[src/rtl/controle_busca_pc16.sv]
// controle_busca_pc16 -- fetch sequencer for the 16-bit program counter.
//
// Drives the load port of the external PC register, runs a req/ready read
// handshake towards instruction memory, buffers the fetched word and offers it
// to the decoder via a valid/accept handshake. Branch redirects take priority
// over both memory completion and decoder acceptance.
//
// Ports:
//   clock_sinal      in   1     system clock, rising edge
//   reset_sinal      in   1     synchronous active-high reset
//   habilita         in   1     allows new fetches to start
//   desvio_valido    in   1     redirect request
//   desvio_endereco  in   LARG  redirect target
//   pc_atual         in   LARG  current PC (external register output)
//   pc_carrega       out  1     PC register load enable
//   pc_proximo       out  LARG  value to load into the PC register
//   mem_req          out  1     memory read request
//   mem_endereco     out  LARG  read address (pc_atual)
//   mem_pronto       in   1     read data valid this cycle
//   mem_dado         in   LARG  read data
//   instr_valida     out  1     fetched instruction available
//   instr_saida      out  LARG  fetched instruction buffer
//   instr_aceita     in   1     decoder takes instr_saida this cycle

module controle_busca_pc16 #(
  parameter int unsigned         LARG        = 16,
  parameter logic [LARG-1:0]     INCREMENTO  = LARG'(1),
  parameter logic [LARG-1:0]     END_INICIAL = '0
) (
  input  logic            clock_sinal,
  input  logic            reset_sinal,
  input  logic            habilita,
  input  logic            desvio_valido,
  input  logic [LARG-1:0] desvio_endereco,
  input  logic [LARG-1:0] pc_atual,
  output logic            pc_carrega,
  output logic [LARG-1:0] pc_proximo,
  output logic            mem_req,
  output logic [LARG-1:0] mem_endereco,
  input  logic            mem_pronto,
  input  logic [LARG-1:0] mem_dado,
  output logic            instr_valida,
  output logic [LARG-1:0] instr_saida,
  input  logic            instr_aceita
);

  typedef enum logic [1:0] {
    INICIA  = 2'b00,
    OCIOSO  = 2'b01,
    BUSCA   = 2'b10,
    ENTREGA = 2'b11
  } estado_t;

  estado_t estado;
  estado_t estado_prox;
  logic    captura;

  // The PC register is the address source, so the request address needs no
  // local copy: it stays stable because the PC only loads on completion.
  assign mem_endereco = pc_atual;

  always_comb begin
    estado_prox  = estado;
    pc_carrega   = 1'b0;
    pc_proximo   = pc_atual;
    mem_req      = 1'b0;
    instr_valida = 1'b0;
    captura      = 1'b0;

    case (estado)
      INICIA: begin
        pc_carrega  = 1'b1;
        pc_proximo  = END_INICIAL;
        estado_prox = OCIOSO;
      end

      OCIOSO: begin
        if (desvio_valido) begin
          pc_carrega = 1'b1;
          pc_proximo = desvio_endereco;
        end else if (habilita) begin
          estado_prox = BUSCA;
        end
      end

      BUSCA: begin
        mem_req = 1'b1;
        // Redirect wins over completion: the returning word is dropped.
        if (desvio_valido) begin
          pc_carrega  = 1'b1;
          pc_proximo  = desvio_endereco;
          estado_prox = OCIOSO;
        end else if (mem_pronto) begin
          captura     = 1'b1;
          pc_carrega  = 1'b1;
          pc_proximo  = pc_atual + INCREMENTO;
          estado_prox = ENTREGA;
        end
      end

      ENTREGA: begin
        instr_valida = 1'b1;
        // Redirect wins over accept: the buffered word is never delivered.
        if (desvio_valido) begin
          pc_carrega  = 1'b1;
          pc_proximo  = desvio_endereco;
          estado_prox = OCIOSO;
        end else if (instr_aceita) begin
          estado_prox = habilita ? BUSCA : OCIOSO;
        end
      end

      default: estado_prox = INICIA;
    endcase

    // Reset overrides whatever the current state would present.
    if (reset_sinal) begin
      mem_req      = 1'b0;
      instr_valida = 1'b0;
      pc_carrega   = 1'b0;
      pc_proximo   = pc_atual;
      captura      = 1'b0;
    end
  end

  always_ff @(posedge clock_sinal) begin
    if (reset_sinal) begin
      estado      <= INICIA;
      instr_saida <= '0;
    end else begin
      estado <= estado_prox;
      if (captura) begin
        instr_saida <= mem_dado;
      end
    end
  end

endmodule

[config.mk]
export PLATFORM = ihp-sg13g2
export DESIGN_NAME = controle_busca_pc16
export DESIGN_NICKNAME = d
export VERILOG_FILES = /design/src/rtl/controle_busca_pc16.sv
export SDC_FILE = /design/constraint.sdc
export NUM_CORES = 1
export LEC_CHECK = 0
export BUFFER_PORTS_ARGS = -buffer_cell sg13g2_buf_2
export CAP_MARGIN = 40
export CORE_MARGIN = 25
export CORE_UTILIZATION = 45
export CTS_BUF_LIST = sg13g2_buf_8
export DETAILED_ROUTE_END_ITERATION = 7
export PLACE_DENSITY_LB_ADDON = 0.15
export SKIP_CTS_REPAIR_TIMING = 1
export SYNTH_ARGS = -nofsm -noshare
export SYNTH_HDL_FRONTEND = slang
export SYNTH_SLANG_ARGS = --single-unit
[constraint.sdc]
create_clock -name clock_sinal -period 2.8 [get_ports clock_sinal]
set_input_delay 0.28 -clock clock_sinal [delete_from_list [all_inputs] [get_ports clock_sinal]]
set_output_delay 0.28 -clock clock_sinal [all_outputs]
set_load 0.02 [all_outputs]
[ihp-sg13g2_excerpts/config.mk]
# Some lines of ihp-sg13g2/config.mk
# The design's config.mk overrides what is set with ?=.
export DONT_USE_CELLS += \
sg13g2_lgcp_1 \
sg13g2_sighold \
sg13g2_slgcp_1 \
sg13g2_dfrbp_2
export CORE_MARGIN ?= 17.5
export PLACE_DENSITY ?= 0.65
export MIN_ROUTING_LAYER    ?= Metal2
export MAX_ROUTING_LAYER    ?= Metal5
[ihp-sg13g2_excerpts/tech.lef]
# Some lines of ihp-sg13g2/lef/sg13g2_tech.lef
LAYER Metal1
  TYPE ROUTING ;
  DIRECTION HORIZONTAL ;
  PITCH 0.42 ;
  WIDTH 0.16 ;
END Metal1
LAYER Metal2
  TYPE ROUTING ;
  DIRECTION VERTICAL ;
  PITCH 0.48 ;
  WIDTH 0.20 ;
END Metal2
LAYER Metal3
  TYPE ROUTING ;
  DIRECTION HORIZONTAL ;
  PITCH 0.42 ;
  WIDTH 0.20 ;
END Metal3
LAYER Metal4
  TYPE ROUTING ;
  DIRECTION VERTICAL ;
  PITCH 0.48 ;
  WIDTH 0.20 ;
END Metal4
LAYER Metal5
  TYPE ROUTING ;
  DIRECTION HORIZONTAL ;
  PITCH 0.42 ;
  WIDTH 0.20 ;
END Metal5
# Some lines of ihp-sg13g2/lef/sg13g2_stdcell.lef
SITE CoreSite
  CLASS CORE ;
  SIZE 0.48 BY 3.78 ;
END CoreSite
[ihp-sg13g2_excerpts/setRC.tcl]
# Some lines of ihp-sg13g2/setRC.tcl
# Resistance in kohm and capacitance in pF, per um of wire. Final timing uses extracted values instead.
set_layer_rc -layer Metal2 -resistance 2.53519E-03 -capacitance 1.69121E-04
set_layer_rc -layer Metal3 -resistance 1.54329E-03 -capacitance 1.82832E-04
set_layer_rc -layer Metal4 -resistance 6.31424E-04 -capacitance 1.66454E-04
set_layer_rc -layer Metal5 -resistance 6.84051E-04 -capacitance 8.57431E-05
set_wire_rc -signal -resistance 2.07259E-03 -capacitance 1.73072E-04
set_wire_rc -clock -resistance 2.48603E-03 -capacitance 1.44812E-04
[ihp-sg13g2_excerpts/cells.lib]
/* Parts of the Liberty data used for synthesis and timing (excerpt, values as in the source).
   Cells: for some kinds of gate, the type with the most instances after synthesis. It also covers
   part of the worst setup path after layout. Delay tables are given for some arcs of that path.
   Everything else is left out. */
/* ihp-sg13g2/lib/sg13g2_stdcell_typ_1p20V_25C.lib */
library (sg13g2_stdcell_typ_1p20V_25C) {
  delay_model : table_lookup;
  capacitive_load_unit (1,pf);
  leakage_power_unit : "1pW";
  time_unit : "1ns";
  voltage_unit : "1V";
  nom_temperature : 25;
  nom_voltage : 1.2;
  operating_conditions (sg13g2_stdcell_typ_1p20V_25C) {
    process : 1;
    temperature : 25;
    voltage : 1.2;
  }
  lu_table_template (TIMING_DELAY_7x7ds1) {
    variable_1 : input_net_transition;
    variable_2 : total_output_net_capacitance;
  }
  cell (sg13g2_a21oi_1) {
    area : 9.072;
    cell_leakage_power : 114.477;
    pin (Y) {
      direction : "output";
      function : "!((A1*A2)+B1)";
      timing () {
        related_pin : "A2";
        timing_sense : negative_unate;
        timing_type : combinational;
        cell_fall (TIMING_DELAY_7x7ds1) {
          index_1 ("0.0186, 0.0966, 0.174, 0.3294, 0.6408, 1.263, 2.5074");
          index_2 ("0.001, 0.0234, 0.039, 0.0648, 0.108, 0.18, 0.3");
          values ( \
            "0.0437264, 0.138243, 0.202253, 0.307777, 0.484323, 0.777835, 1.26719", \
            "0.0725252, 0.175583, 0.240124, 0.345771, 0.522307, 0.816419, 1.30523", \
            "0.0914559, 0.207923, 0.275062, 0.381905, 0.558629, 0.85247, 1.34211", \
            "0.117786, 0.261257, 0.336195, 0.449849, 0.629933, 0.924408, 1.41415", \
            "0.153592, 0.344823, 0.436272, 0.566693, 0.762833, 1.06775, 1.55973", \
            "0.200996, 0.46861, 0.587389, 0.752247, 0.983912, 1.32493, 1.84301", \
            "0.265774, 0.637842, 0.805929, 1.027, 1.32473, 1.73945, 2.33171" \
          );
        }
      }
    }
    pin (A1) {
      direction : "input";
      capacitance : 0.00301392;
    }
    pin (A2) {
      direction : "input";
      capacitance : 0.00304949;
    }
    pin (B1) {
      direction : "input";
      capacitance : 0.00287829;
    }
  }
  cell (sg13g2_buf_2) {
    area : 9.072;
    pin (X) {
      direction : "output";
      function : "A";
      timing () {
        related_pin : "A";
        timing_sense : positive_unate;
        timing_type : combinational;
        cell_rise (TIMING_DELAY_7x7ds1) {
          index_1 ("0.0186, 0.0966, 0.174, 0.3294, 0.6408, 1.263, 2.5074");
          index_2 ("0.001, 0.0468, 0.078, 0.1296, 0.216, 0.36, 0.6");
          values ( \
            "0.0560683, 0.126202, 0.169967, 0.241918, 0.362315, 0.562233, 0.895548", \
            "0.0935084, 0.164723, 0.20844, 0.280341, 0.400506, 0.601202, 0.934418", \
            "0.117733, 0.190429, 0.234213, 0.306203, 0.42641, 0.626761, 0.960431", \
            "0.152792, 0.229717, 0.272788, 0.344359, 0.46425, 0.664215, 0.997503", \
            "0.200937, 0.287749, 0.330368, 0.401223, 0.520785, 0.719891, 1.05289", \
            "0.26609, 0.368462, 0.411913, 0.48229, 0.601108, 0.800279, 1.13212", \
            "0.354724, 0.48041, 0.528316, 0.600564, 0.719995, 0.917843, 1.24889" \
          );
        }
      }
    }
    pin (A) {
      direction : "input";
      capacitance : 0.00261926;
    }
  }
  cell (sg13g2_nand2_1) {
    area : 7.2576;
    cell_leakage_power : 81.2456;
    pin (Y) {
      direction : "output";
      function : "!(A*B)";
    }
    pin (A) {
      direction : "input";
      capacitance : 0.00288593;
    }
    pin (B) {
      direction : "input";
      capacitance : 0.00297812;
    }
  }
  cell (sg13g2_o21ai_1) {
    area : 9.072;
    cell_leakage_power : 126.64;
    pin (Y) {
      direction : "output";
      function : "!((A1+A2)*B1)";
    }
    pin (A1) {
      direction : "input";
      capacitance : 0.00337155;
    }
    pin (A2) {
      direction : "input";
      capacitance : 0.0033406;
    }
    pin (B1) {
      direction : "input";
      capacitance : 0.00320963;
    }
  }
}
# ---- Use of the excerpt's cells after synthesis
# cell n total_area_um2
set synth_cell_usage {}
lappend synth_cell_usage {nand2_1 57 413.7}
lappend synth_cell_usage {o21ai_1 30 272.2}
lappend synth_cell_usage {a21oi_1 27 244.9}
lappend synth_cell_usage {buf_2 5 45.4}
lappend synth_cell_usage {{other types (23)} 137 1995.7}
lappend synth_cell_usage {total 256 2971.8}

# ---- Slew, load and delay along the final worst setup path
# Loads are pin plus wire capacitance. Wire resistance can move a delay away from a plain table lookup.
dict set report layout_launch {
  path_type {input port to output port}
  input_arrival_ns 0.2800
}
# cell pins edges wire_delay_in_ns input_slew_ns fanout load_cap_pF arc_delay_ns out_arrival_ns
set layout_arcs {}
lappend layout_arcs {buf_2 {A to X} {rise to rise} 0.0000 0.0001 5 0.0204 0.0767 0.3567}
lappend layout_arcs {nand3_1 {A to Y} {rise to fall} 0.0001 0.0506 7 0.0325 0.2496 0.6064}
lappend layout_arcs {nor4_2 {A to Y} {fall to rise} 0.0006 0.2817 7 0.0301 0.3507 0.9577}
lappend layout_arcs {and4_1 {D to X} {rise to rise} 0.0004 0.3072 2 0.0075 0.2402 1.1984}
lappend layout_arcs {a21oi_1 {A2 to Y} {rise to fall} 0.0000 0.0569 1 0.0040 0.0711 1.2695}
lappend layout_arcs {o21ai_1 {A2 to Y} {fall to rise} 0.0000 0.0902 1 0.0032 0.1019 1.3715}
lappend layout_arcs {buf_2 {A to X} {rise to rise} 0.0000 0.0776 1 0.0247 0.1209 1.4924}
dict set report layout_capture {
  arrival_ns 1.4928
  required_ns 2.5200
  path_slack_ns 1.0272
}

==> out/results.ini <==
[final_layout]
layout-drive-gt1-share_pct = 29.9
fill_cells = 406
antenna_cells = 0
syn_to_final_growth_pct = 36.8
nets = 425

[grt]
antenna_found_initial = 0
grt_pass1_vias = 2108
grt_pass1_wl_um = 13700
globalRouteTotalUtil_pct = 7.02
grt_overflow = 0
grt_start_max_net_pins = 9

[setup_path]
reg2regPathDepth = 7
startpoint_type = input port
crit_fanout = 7
path_class = input port to output pin
required_ns = 2.52
worst-endpoint-arrival_ns = 1.49
end_kind = output pin

[clock_tree]
clkSlewWorstSetupHoldPaths_ns = 0.02
cts-root-buf = buf_8
htreeDepth = 2
clockBufferDepth = 2
numCtsBuffers = 5
insertion_delay_ns = 0.14
clock_sinks = 18
cts_tree = built

[placement]
place_congestion = 0.567
dp_slack_ns = 1.04
place_hpwl_um = 7680
portBuffers = 104

[timing]
setup_viol_count_final = 0
timing.final.hold_violations = 0
fmax_ghz = 0.564
finalMaxSlewViolations = 0
skew_ns = 0.00247
period_needed_ns = 1.77
finalCritPeriodShare_pct = 63.3
slew_headroom_pct = 87.7
tightest_slew_ns = 0.309
setup_tns_ns = 0
rsz0062_at_grt = no
setup_ws_ns = 1.03
drv_fanout = 0

[die]
core.rowCount = 21
fp.dieArea_mm2 = 0.0172
die_h_um = 131
die_w_um = 131
taps = 0
fp.coreArea_mm2 = 0.00640
start_util_pct = 46.4
ioPinCount = 105

[status]
status = completed

[min_path]
holdPathStages = 2
hold_path_class = input port to register

[synthesis]
synth-main-ff-cell = dfrbpq_1
yosysWarnings = 1
ys_seq_area_share_pct = 29.7
synth_area_mm2 = 0.00297
syn_inst = 256
postSynthAreaPerCell_um2 = 11.6
ys_types = 27
ys_seq_elements = 18

[drt]
routed_wl_um = 8960
vias_per_cell = 5.23
detail_route.iter0.violations = 155
ant_nets = 0
drt_drc_violations_left = 0
routedWlPerCell_um = 24.1
first_pass_iters = 4
num_vias = 1941

[job]
max_cap_viol_count = 0

[power]
p_per_area_mw_per_mm2 = 172
leakagePower_nw = 157
ir_drop_uv = 2190

[cells by family after synthesis]
kind of cell / Yosys count / synth area share, %
AO/OA/AOI/OAI: 76 / 25.7
flip-flops: 18 / 29.7
multiplexers: 2 / 1.22
buffers and inverters: 42 / 9.83
other: 1 / 0.244
AND/OR/NAND/NOR: 114 / 31.9
XOR/XNOR: 3 / 1.47
[routing by layer]
layer | wire (um) | part of all wire, % | vias up | global-route usage [%]
Metal5 | 0 | 0 | - | 0
Metal1 | - | - | 1086 | -
Metal2 | 4800 | 54 | 837 | 17.3
Metal4 | 86 | 0.96 | 0 | 0
Metal3 | 4070 | 45 | 18 | 11.4
[placed cells by master, fill, tap and decap left out, types with 6 or more instances in the layout]
| master | instances |
|---|---|
| nor3_1 | 7 |
| buf_1 | 17 |
| dfrbpq_1 | 18 |
| buf_2 | 104 |
| inv_1 | 14 |
| and2_1 | 6 |
| a221oi_1 | 8 |
| a21oi_1 | 27 |
| nand2_1 | 57 |
| tiehi | 18 |
| nand3_1 | 9 |
| o21ai_1 | 30 |
| nor2_1 | 16 |
| a21o_1 | 6 |
[power by group]
part	switching [mW]	internal, mW	total, mW
Combinational	0.0850	0.0596	0.145
Sequential	0.000953	0.351	0.351
Clock	0.0682	0.133	0.202
[worst paths after layout]
check / startpoint / end / slack [ns]
max reg2reg: estado[1]$_SDFFE_PP0P_ / instr_saida[1]$_SDFFE_PP0P_ / 1.40
max: pc_atual[1] / pc_proximo[15] / 1.03
min reg2reg: instr_saida[4]$_SDFFE_PP0P_ / instr_saida[4]$_SDFFE_PP0P_ / 0.29
min: reset_sinal / estado[0]$_SDFFE_PP0P_ / 0.29
[cells in the mapped netlist, types with 2 or more instances]
| library cell | instances | share of area, % |
|---|---|---|
| nand2_1 | 57 | 14 |
| mux2_1 | 2 | 1.2 |
| inv_1 | 12 | 2.2 |
| buf_2 | 5 | 1.5 |
| dfrbpq_1 | 18 | 30 |
| and2_1 | 6 | 1.8 |
| xor2_1 | 3 | 1.5 |
| nand2b_1 | 5 | 1.5 |
| or2_1 | 3 | 0.92 |
| nor3_1 | 7 | 2.1 |
| nor2_1 | 16 | 3.9 |
| a21oi_1 | 27 | 8.2 |
| a221oi_1 | 8 | 3.9 |
| and4_1 | 2 | 0.98 |
| buf_1 | 25 | 6.1 |
| a21o_1 | 6 | 2.6 |
| o21ai_1 | 30 | 9.2 |
| nand3_1 | 9 | 2.7 |
| a22oi_1 | 5 | 1.8 |
| nand4_1 | 2 | 0.73 |
| nor2b_1 | 2 | 0.61 |
[state kept, by name (all words and copies together), names as in the netlist]
name	flops
estado	2
instr_saida	16
[final cells by class]
cell class | instances | area [um^2] | share of cell area (%)
Tie cell | 18 | 131 | 3.21
Sequential cell | 18 | 882 | 21.7
Clock buffer | 5 | 118 | 2.90
Timing Repair Buffer | 121 | 1070 | 26.3
Inverter | 12 | 65.3 | 1.61
Clock inverter | 2 | 10.9 | 0.268
Multi-Input combinational cell | 195 | 1790 | 44.1
[metrics by stage]
| step | total power [mW] | area [um^2] | instances | utilization (%) | hold slack (ns) |
|---|---|---|---|---|---|
| after floorplan | 0.432 | 3100 | 273 | - | 0.338 |
| after global placement | 0.497 | 3940 | 364 | 61.5 | 0.285 |
| after detailed placement | 0.498 | 3940 | 364 | 61.5 | 0.289 |
| after CTS | 0.702 | 4060 | 371 | 63.5 | 0.287 |
| after global routing | 0.728 | 4060 | 371 | 63.5 | 0.291 |
| final | 0.698 | 4060 | 371 | 63.5 | 0.292 |
[worst max-delay path: stages]
cell,delay (ns)
buf_2,0.08
nand3_1,0.25
nor4_2,0.35
and4_1,0.24
a21oi_1,0.07
o21ai_1,0.10
buf_2,0.12
No activity file was read; power rests on OpenSTA's default activity.
